[src/rtl/shared_buf_arbiter.sv]
// shared_buf_arbiter: N-way request/release arbiter for shared buffers.
// Fixed-priority (index 0 highest) or round-robin selection, chosen by RR_MODE.
// Every release passes through IDLE, so consumers always see a grant == 0 gap.
// Optional grant-hold watchdog is compiled in when ARB_TIMEOUT_EN is defined.
// Without it, timeout/timeout_id are tied low.

module shared_buf_arbiter #(
  parameter int unsigned N_REQ          = 2,
  parameter int unsigned RR_MODE        = 0,
  parameter int unsigned TIMEOUT_CYCLES = 65535,
  localparam int unsigned IDW           = (N_REQ > 1) ? $clog2(N_REQ) : 1
) (
  input  logic             clk,
  input  logic             reset_n,
  input  logic [N_REQ-1:0] req,
  input  logic [N_REQ-1:0] rel,
  output logic [N_REQ-1:0] grant,
  output logic [IDW-1:0]   grant_id,
  output logic             busy,
  output logic             timeout,
  output logic [IDW-1:0]   timeout_id
);

  // Parameter legality, checked at elaboration.
  if (N_REQ < 2 || N_REQ > 16) begin : g_bad_n_req
    $error("shared_buf_arbiter: N_REQ must be in 2..16");
  end
  if (TIMEOUT_CYCLES < 2 || TIMEOUT_CYCLES > (1 << 20)) begin : g_bad_timeout
    $error("shared_buf_arbiter: TIMEOUT_CYCLES must be in 2..2^20");
  end

  typedef enum logic {StIdle, StGranted} state_e;

  state_e           state_q;
  logic [N_REQ-1:0] grant_q;
  logic [IDW-1:0]   grant_id_q;
  logic [IDW-1:0]   last_q;
  logic             busy_q;

  logic             win_valid;
  logic [IDW-1:0]   win_id;
  logic             hi_found;
  logic [IDW-1:0]   hi_id;
  logic             holder_rel;

`ifdef ARB_TIMEOUT_EN
  localparam int unsigned CntW = $clog2(TIMEOUT_CYCLES + 1);
  localparam logic [CntW-1:0] TermCnt = CntW'(TIMEOUT_CYCLES - 1);

  logic [CntW-1:0]  hold_cnt_q;
  logic             timeout_q;
  logic [IDW-1:0]   timeout_id_q;
`endif

  // Winner select: lowest requester overall, or in round-robin mode the lowest
  // requester above the previous holder, wrapping to the lowest overall.
  always_comb begin
    win_valid = 1'b0;
    win_id    = '0;
    hi_found  = 1'b0;
    hi_id     = '0;
    for (int i = int'(N_REQ) - 1; i >= 0; i--) begin
      if (req[i]) begin
        win_valid = 1'b1;
        win_id    = IDW'(i);
        if (RR_MODE != 0 && i > int'(last_q)) begin
          hi_found = 1'b1;
          hi_id    = IDW'(i);
        end
      end
    end
    if (hi_found) begin
      win_id = hi_id;
    end
  end

  // Only the holder's own release bit counts; grant_q is one-hot or zero.
  assign holder_rel = |(rel & grant_q);

  // Arbiter FSM with registered outputs and optional hold watchdog.
  always_ff @(posedge clk or negedge reset_n) begin
    if (!reset_n) begin
      state_q      <= StIdle;
      grant_q      <= '0;
      grant_id_q   <= '0;
      busy_q       <= 1'b0;
      last_q       <= IDW'(N_REQ - 1);
`ifdef ARB_TIMEOUT_EN
      hold_cnt_q   <= '0;
      timeout_q    <= 1'b0;
      timeout_id_q <= '0;
`endif
    end else begin
`ifdef ARB_TIMEOUT_EN
      timeout_q    <= 1'b0;
      timeout_id_q <= '0;
`endif
      unique case (state_q)
        StIdle: begin
          if (win_valid) begin
            state_q    <= StGranted;
            grant_q    <= N_REQ'(1) << win_id;
            grant_id_q <= win_id;
            busy_q     <= 1'b1;
            last_q     <= win_id;
`ifdef ARB_TIMEOUT_EN
            hold_cnt_q <= '0;
`endif
          end
        end
        StGranted: begin
          if (holder_rel) begin
            state_q    <= StIdle;
            grant_q    <= '0;
            grant_id_q <= '0;
            busy_q     <= 1'b0;
          end
`ifdef ARB_TIMEOUT_EN
          else if (hold_cnt_q == TermCnt) begin
            // Revoke; last_q already names this holder, so RR ranks it last.
            state_q      <= StIdle;
            grant_q      <= '0;
            grant_id_q   <= '0;
            busy_q       <= 1'b0;
            timeout_q    <= 1'b1;
            timeout_id_q <= grant_id_q;
          end else begin
            hold_cnt_q <= hold_cnt_q + 1'b1;
          end
`endif
        end
        default: state_q <= StIdle;
      endcase
    end
  end

  assign grant    = grant_q;
  assign grant_id = grant_id_q;
  assign busy     = busy_q;

`ifdef ARB_TIMEOUT_EN
  assign timeout    = timeout_q;
  assign timeout_id = timeout_id_q;
`else
  assign timeout    = 1'b0;
  assign timeout_id = '0;
`endif

endmodule

[config.mk]
export PLATFORM = asap7
export DESIGN_NAME = shared_buf_arbiter
export DESIGN_NICKNAME = d
export VERILOG_FILES = /design/src/rtl/shared_buf_arbiter.sv
export SDC_FILE = /design/constraint.sdc
export NUM_CORES = 1
export LEC_CHECK = 0
export BUFFER_PORTS_ARGS = -buffer_cell BUFx2_ASAP7_75t_R
export CORE_AREA = 2 2 6.1 6.3
export CORNER = TC
export DETAILED_ROUTE_END_ITERATION = 6
export DIE_AREA = 0 0 8.1 8.3
export PLACE_DENSITY = 0.39
export SYNTH_ARGS = -nofsm -noshare
export SYNTH_HDL_FRONTEND = slang
export SYNTH_SLANG_ARGS = --single-unit
[constraint.sdc]
# times in ps, capacitances in fF
create_clock -name clk -period 204 [get_ports clk]
set_input_delay 40.8 -clock clk [delete_from_list [all_inputs] [get_ports clk]]
set_output_delay 40.8 -clock clk [all_outputs]
set_load 2 [all_outputs]
==> out/metrics.csv, run 1 <==
metric,value,unit
status,"complete, no violations",
grt_start_max_net_pins,9,
synthCells,26,
cts_root_buf,BUFx2,
yosys_warnings,1,
num_vias,263,
drv_cap,0,
n_antenna_cell,0,
period_minus_slack,189.9,ps
die_width,8.100,um
fmax,5.266,GHz
async_flop_share,1.000,
synthTopCellsByCount,"4 x DFFASRHQNx1, 3 x BUFx2, 3 x INVx1",
wire_per_inst,1.130,um
die_h,8.300,um
grt_overflow_total,0,
tightest_slew,65.47,ps
place_hpwl,68.70,um
place_inst,65,
synthesis.area,3.455,um^2
core-area,16.18,um^2
multi_input_area,1.239,um^2
synthToLayoutAreaGrowth,47.28,%
grt_pass1_wl,128,um
syn_area_per_cell,0.1329,um^2
hold_path_class,in -> async,
rows,15,
fin_skew,1.369,ps
setup_violations,0,
crit_path_end_kind,output port,
worstPathMaxFanout,3,
drt_iter0_markers,11,
cts_buffers,3,
cp.arrival,149,ps
grt_pass1_vias,251,
synth_top_cell_by_area,DFFASRHQNx1,
grt_util_all_layers,0.01681,
synthFlopType,DFFASRHQNx1,
drive_above_1_share,0.5385,
powerDensity,25760,mW/mm^2
wl,78,um
synth_seq_cells,4,
clock_path_buffers,2,
tns,0,ps
rsz0062_at_grt,no,
ant_nets,0,
via_per_inst,3.812,
stdcell_count,69,
yosys.cell_count.top_type,DFFASRHQNx1,
netlist.area_leader.share,0.4388,
numPortBuffers,9,
htree_levels,1,
hold_buffers,1,
drt-pass1-iter-count,2,
startpoint_type,flip-flop,
ir_worst_vdd,4.753,mV
slew_headroom,0.7954,
num_io_pins,12,
fillers,86,
leakagePower,3.033,nW
tritoncts,built,
start_util,0.2135,
ys_seq_area_frac,0.4388,
clock_sinks,4,
dieArea,67.23,um^2
holdWs,13.89,ps
timing.final.crit_share,0.9309,
synth_area_leaders,"DFFASRHQNx1 44%, BUFx2 6.3%, OA21x2 5.9%, NOR2x1 5.1%, AO22x2 4.2%",
insertion_delay,34,ps
crit_type,reg -> out,
remaining_drc_errors,0,
cts_resized,0,
cts_setup_buffers,0,
gp_congestion,0.4705,
fin_nets,47,
synth_cell_type_count,16,
slew_violations,0,
seqCellArea,1.516,um^2
cp.required,163,ps
path_clk_slew,10,ps
hold_viol,0,
[critical path: stages, from the launching register on]
cell	delay (ps)
DFFASRHQNx1	73
INVx2	17
BUFx2	24
[layer usage]
| metal | GRT usage | vias up | share of wire | routed length (um) |
|---|---|---|---|---|
| M7 | 0 | - | 0 | 0 |
| M6 | 0 | 0 | 0 | 0 |
| M5 | 0.01805 | 0 | 0.14 | 11 |
| M4 | 0.01560 | 7 | 0.12 | 9 |
| M3 | 0.02646 | 16 | 0.41 | 32 |
| M2 | 0.02543 | 140 | 0.32 | 25 |
| M1 | - | 100 | - | - |
[flip-flops by register name, indices dropped and copies added, names as in the netlist]
| name | flops |
|---|---|
| busy | 1 |
| grant | 2 |
| state_q | 1 |
[path summary, 6_finish.rpt]
check | cells past startpoint | to | slack [ps] | startpoint
min reg2reg | 2 | busy | 74 | busy
max reg2reg | 2 | grant[1] | 36 | state_q
max | 2 | grant[0] | 14 | grant[0]
min in group clk | 3 | grant[0] | 41 | req[1]
max in group asynchronous | 2 | state_q | 175 | reset_n
min | 2 | grant[1] | 14 | reset_n
[cell type report]
| type | instances | area share |
|---|---|---|
| Clock buffer | 3 | 0.04298 |
| Inverter | 5 | 0.04871 |
| Multi-Input combinational cell | 11 | 0.2436 |
| Sequential cell | 4 | 0.2980 |
| Tap cell | 30 | 0.1719 |
| Tie cell | 6 | 0.05158 |
| Timing Repair Buffer | 10 | 0.1433 |
[cell families (layout without fill, tap and decap cells)]
family                 count (synthesis)  count (layout)  share of synthesized area
flip-flops                             4               4                     0.4388
buffers and inverters                  9              18                     0.1772
AND/OR/NAND/NOR                        3               3                    0.07595
other                                  2               6                    0.02532
AO/OA/AOI/OAI                          8               8                     0.2827
[report_power, final]
part | total (mW) | switching [mW] | leakage [nW] | internal (mW)
sequential | 0.0506 | 0.0128 | 0.689 | 0.0378
combinational | 0.0565 | 0.0265 | 2.14 | 0.0300
clock | 0.0240 | 0.00923 | 0.205 | 0.0148
[per-stage QoR]
stage,setup slack [ps],utilization,area [um^2],power [mW]
2_1_floorplan,52.86,-,3.630,0.09950
3_3_place_gp,38.34,0.2964,4.797,0.1083
3_5_place_dp,36.69,0.2964,4.797,0.1084
4_1_cts,14.11,0.3144,5.088,0.1328
5_1_grt,9.703,0.3144,5.088,0.1378
6_report,14.11,0.3144,5.088,0.1311
[cell usage in the layout, fill, tap and decap left out]
cell,netlist,layout
AO21x2,1,1
OA211x2,1,1
BUFx2,3,13
AOI22x1,1,1
INVx2,2,2
OA21x2,2,2
OA22x2,1,1
TIEHIx1,1,4
OR3x1,1,1
OAI21x1,1,1
DFFASRHQNx1,4,4
TIELOx1,1,2
INVx1,3,3
AO22x2,1,1
NOR2x1,2,2
Note: power is estimated with default switching activity, not from simulation.
==> run 2, diff against run 1 <==
- REMOVE_ABC_BUFFERS: not set -> 1
==> run 2 against run 1 <==
Compared with the run above: sequential share of layout area unchanged; wire length decreased by 9.0%; via count decreased by 1.9%; die area unchanged; total power decreased by 0.62%.
==> out/metrics.csv, run 2 (synthesis results as in run 1) <==
metric,value,unit,change
clock_sinks,4,,unchanged
r2r_slack,36,ps,about the same
pwr-share-seq,0.387,,about the same
grt_start_max_net_pins,9,,unchanged
fmax,5.278,GHz,+0.23%
insertion_delay,34,ps,about the same
p_comb_frac,0.434,,+0.003
drt_iter0_markers,0,,-11
worstPathMaxFanout,3,,unchanged
period_minus_slack,189.5,ps,-0.4268 ps
hold_viol,0,,unchanged
gp_congestion,0.4906,,+4.3%
report.power.total,0.1303,mW,-0.62%
swShare,0.3663,,-0.003813
tritoncts,built,,
slew_violations,0,,unchanged
stdcell_area,5.088,um^2,unchanged
stdcell_count,69,,unchanged
place_ws,37.20,ps,+0.5167 ps
finalCoreUtilization,0.3144,,unchanged
startpoint_type,flip-flop,,
p_sw,0.04773,mW,-1.6%
n_antenna_cell,0,,unchanged
drive_above_1_share,0.5385,,unchanged
cpMaxStageDelayCell,DFFASRHQNx1,,
timing.final.crit_share,0.9288,,-0.002092
setup_violations,0,,unchanged
pwr-share-clk,0.179,,-0.004
core-area,16.18,um^2,unchanged
setup_slack,14.53,ps,+0.4268 ps
rows,15,,unchanged
grt_overflow_total,0,,unchanged
grt_pass1_vias,260,,+3.6%
remaining_drc_errors,0,,unchanged
fin_nets,47,,unchanged
wl,71,um,-9.0%
num_vias,258,,-1.9%
slew_headroom,0.7989,,+0.003551
ir_worst_vdd,2.780,mV,-42%
wire_per_inst,1.029,um,-9.0%
largest_reg_flops,2,,unchanged
num_io_pins,12,,unchanged
placed_area,4.797,um^2,unchanged
drv_cap,0,,unchanged
cp.required,163,ps,about the same
place_hpwl,65.70,um,-4.4%
synthToLayoutAreaGrowth,47.28,%,unchanged
grt_pass1_wl,115,um,-10%
clock_path_buffers,2,,unchanged
fillers,83,,-3.5%
cp.arrival,149,ps,about the same
place_inst,65,,unchanged
htree_levels,1,,unchanged
cts_buffers,3,,unchanged
powerDensity,25610,mW/mm^2,-0.62%
path_cells,"INVx2, BUFx2",,
numPortBuffers,9,,unchanged
final_common_cell,BUFx2,,
die_h,8.300,um,unchanged
p_int,0.08256,mW,about the same
grt_util_all_layers,0.01493,,-0.001880
via_per_inst,3.739,,-1.9%
leakagePower,3.033,nW,unchanged
tightest_slew,64.34,ps,-1.136 ps
holdWs,14.54,ps,+0.6475 ps
layout_common_cells,"13 x BUFx2, 4 x DFFASRHQNx1, 4 x TIEHIx1",,
tns,0,ps,unchanged
path_clk_slew,9,ps,about the same
status,"complete, no violations",,
hold_path_class,in -> async,,
drt-pass1-iter-count,1,,-1
start_util,0.2135,,unchanged
die_width,8.100,um,unchanged
crit_type,reg -> out,,
rsz0062_at_grt,no,,
cts_root_buf,BUFx2,,
crit_path_end_kind,output port,,
max_stage_delay,73,ps,about the same
ant_nets,0,,unchanged
fin_skew,1.049,ps,-0.3201 ps
dieArea,67.23,um^2,unchanged
cts_resized,0,,unchanged
## run 2: what timing repair did
| item | CTS | global route |
|---|---|---|
| endpoints found under the setup margin | 0 | 0 |
| hold endpoints to repair | 4 | 0 |
| hold buffers | 1 | 0 |
| setup buffers | 0 | 0 |
## run 2: final timing paths
check                          from       end  cells after the start
min in group clk             req[1]  grant[0]                      3
max                        grant[0]  grant[0]                      2
min reg2reg                    busy      busy                      2
max in group asynchronous   reset_n      busy                      2
max reg2reg                 state_q  grant[1]                      2
min                         reset_n  grant[0]                      2
## run 2: worst max-delay path: cells and delay by family, from the launching register on
family                 cells  cell delay (ps)
DFF                        1               73
buffers and inverters      2               41
## run 2: layer usage
layer | share of wire | GRT usage | wire [um]
M3 | 0.46 | 0.02646 | 33
M7 | 0 | 0 | 0
M5 | 0.085 | 0.01058 | 6
M4 | 0.13 | 0.01680 | 9
M6 | 0 | 0 | 0
M2 | 0.31 | 0.02128 | 22
## run 2: power by group through the flow
stage	combinational [mW]	clock, mW	sequential (mW)
finish	0.0566	0.0233	0.0504
global route	0.0601	0.0246	0.0513
CTS	0.0577	0.0236	0.0504
detailed placement	0.0573	0	0.0507
global placement	0.0573	0	0.0509
floorplan	0.0403	0	0.0493
## run 2: cell type report
class	count	area (um^2)	area share
Clock buffer	3	0.2187	0.04298
Inverter	5	0.2479	0.04871
Multi-Input combinational cell	11	1.239	0.2436
Sequential cell	4	1.516	0.2980
Tap cell	30	0.8748	0.1719
Tie cell	6	0.2624	0.05158
Timing Repair Buffer	10	0.7290	0.1433
==> run 3, diff against run 2 <==
- MAX_ROUTING_LAYER: not set -> M5
- PLACE_DENSITY: 0.39 -> 0.45
==> run 3 against run 2 <==
Compared with the run above: final area is the same; core utilization did not move; via count fell by 4.7%; setup slack improved by 0.54 ps; hold slack lost 0.28 ps.
==> out/metrics.csv, run 3 (synthesis results as in run 1) <==
metric,value,unit,change
insertion_delay,34,ps,about the same
cts_resized,0,,unchanged
p_comb_frac,0.432,,-0.002
slew_headroom,0.7945,,-0.004464
max_stage_delay,73,ps,about the same
wl,70,um,-1.4%
hold_viol,0,,unchanged
fillers,100,,+20%
wl_m4,8,um,-11%
slew_violations,0,,unchanged
status,"complete, no violations",,
setup_violations,0,,unchanged
largest_reg_flops,2,,unchanged
drive_above_1_share,0.5385,,unchanged
n_antenna_cell,0,,unchanged
stdcell_area,5.088,um^2,unchanged
cp.required,163,ps,about the same
layout_common_cells,"13 x BUFx2, 4 x DFFASRHQNx1, 4 x TIEHIx1",,
htree_levels,1,,unchanged
powerDensity,25580,mW/mm^2,-0.12%
synthToLayoutAreaGrowth,47.28,%,unchanged
fin_nets,47,,unchanged
drv_cap,0,,unchanged
rows,15,,unchanged
p_int,0.08256,mW,about the same
die_h,8.300,um,unchanged
crit_type,reg -> out,,
grt_util_all_layers,0.01985,,+0.004916
ir_worst_vdd,3.446,mV,+24%
place_hpwl,64.70,um,-1.5%
drt_iter0_markers,1,,+1
holdWs,14.26,ps,-0.2833 ps
gp_congestion,0.4901,,-0.10%
tightest_slew,65.77,ps,+1.428 ps
period_minus_slack,188.9,ps,-0.5434 ps
leakagePower,3.033,nW,unchanged
clock_sinks,4,,unchanged
final_common_cell,BUFx2,,
r2r_start,state_q,,
dieArea,67.23,um^2,unchanged
grt_overflow_total,0,,unchanged
cts_buffers,3,,unchanged
pwr-share-seq,0.389,,+0.002
stdcell_count,69,,unchanged
num_io_pins,12,,unchanged
num_vias,246,,-4.7%
rsz0062_at_grt,no,,
place_ws,35.30,ps,-1.902 ps
wire_per_inst,1.014,um,-1.4%
grt_start_max_net_pins,9,,unchanged
swShare,0.3656,,-0.0007429
core-area,16.18,um^2,unchanged
crit_path_end_kind,output port,,
via_per_inst,3.565,,-4.7%
cts_setup_buffers,0,,unchanged
ant_nets,0,,unchanged
cpMaxStageDelayCell,DFFASRHQNx1,,
hold_path_class,in -> async,,
grt_pass1_vias,251,,-3.5%
remaining_drc_errors,0,,unchanged
cp.arrival,148,ps,about the same
finalCoreUtilization,0.3144,,unchanged
tns,0,ps,unchanged
r2r_slack,35,ps,about the same
wl_m3,26,um,-21%
placed_area,4.797,um^2,unchanged
numPortBuffers,9,,unchanged
fin_skew,1.310,ps,+0.2610 ps
wl_m2,21,um,-4.5%
drt-pass1-iter-count,2,,+1
path_clk_slew,9,ps,about the same
pwr-share-clk,0.179,,about the same
die_width,8.100,um,unchanged
cts_root_buf,BUFx2,,
path_cells,"INVx2, BUFx2",,
place_inst,65,,unchanged
p_sw,0.04758,mW,-0.32%
clock_path_buffers,2,,unchanged
reg2reg_depth,2,,unchanged
crit-reg2reg-capture,grant[1],,
setup_slack,15.08,ps,+0.5434 ps
fmax,5.293,GHz,+0.29%
start_util,0.2135,,unchanged
tritoncts,built,,
timing.final.crit_share,0.9261,,-0.002664
report.power.total,0.1301,mW,-0.12%
grt_pass1_wl,117,um,+1.7%
worstPathMaxFanout,3,,unchanged
startpoint_type,flip-flop,,
run 3: cell counts in the layout (fill, tap and decap cells not counted):
No cell type changed its count.
run 3: layer usage:
layer	track usage	vias up	part of all wire
M1	-	100	-
M2	0.02387	121	0.30
M3	0.02182	15	0.37
M4	0.01080	10	0.11
M5	0.02178	0	0.20
M6	-	0	0
M7	-	-	0
run 3: how the worst max path moves through the flow:
stage	start	end	cells past startpoint
6_report	grant[0]	grant[0]	2
5_1_grt	grant[0]	grant[0]	2
4_1_cts	grant[0]	grant[0]	2
3_5_place_dp	state_q	grant[1]	2
3_3_place_gp	state_q	grant[1]	2
2_1_floorplan	state_q	grant[1]	2
run 3: worst max-delay path: cells and delay by family, from the launching register on:
kind,cells,cell delay (ps)
flops,1,73
buf+inv,2,40
run 3: final cells by class:
| type | count | area, um^2 | share of cell area |
|---|---|---|---|
| inverter | 5 | 0.2479 | 0.04871 |
| tie | 6 | 0.2624 | 0.05158 |
| tap | 30 | 0.8748 | 0.1719 |
| multi-input combinational | 11 | 1.239 | 0.2436 |
| timing repair buffer | 10 | 0.7290 | 0.1433 |
| sequential | 4 | 1.516 | 0.2980 |
| clock buffer | 3 | 0.2187 | 0.04298 |
run 3: repair_timing:
action	4_1_cts	5_1_grt
setup endpoints to repair	0	0
hold buffers	1	0
endpoints found under the hold margin	4	0
run 3: power by group through the flow:
| stage | clock [mW] | combinational, mW | sequential (mW) |
|---|---|---|---|
| after floorplan | 0 | 0.0403 | 0.0493 |
| after global placement | 0 | 0.0571 | 0.0507 |
| after detailed placement | 0 | 0.0570 | 0.0511 |
| after CTS | 0.0235 | 0.0573 | 0.0508 |
| after global routing | 0.0261 | 0.0600 | 0.0519 |
| final | 0.0233 | 0.0562 | 0.0506 |
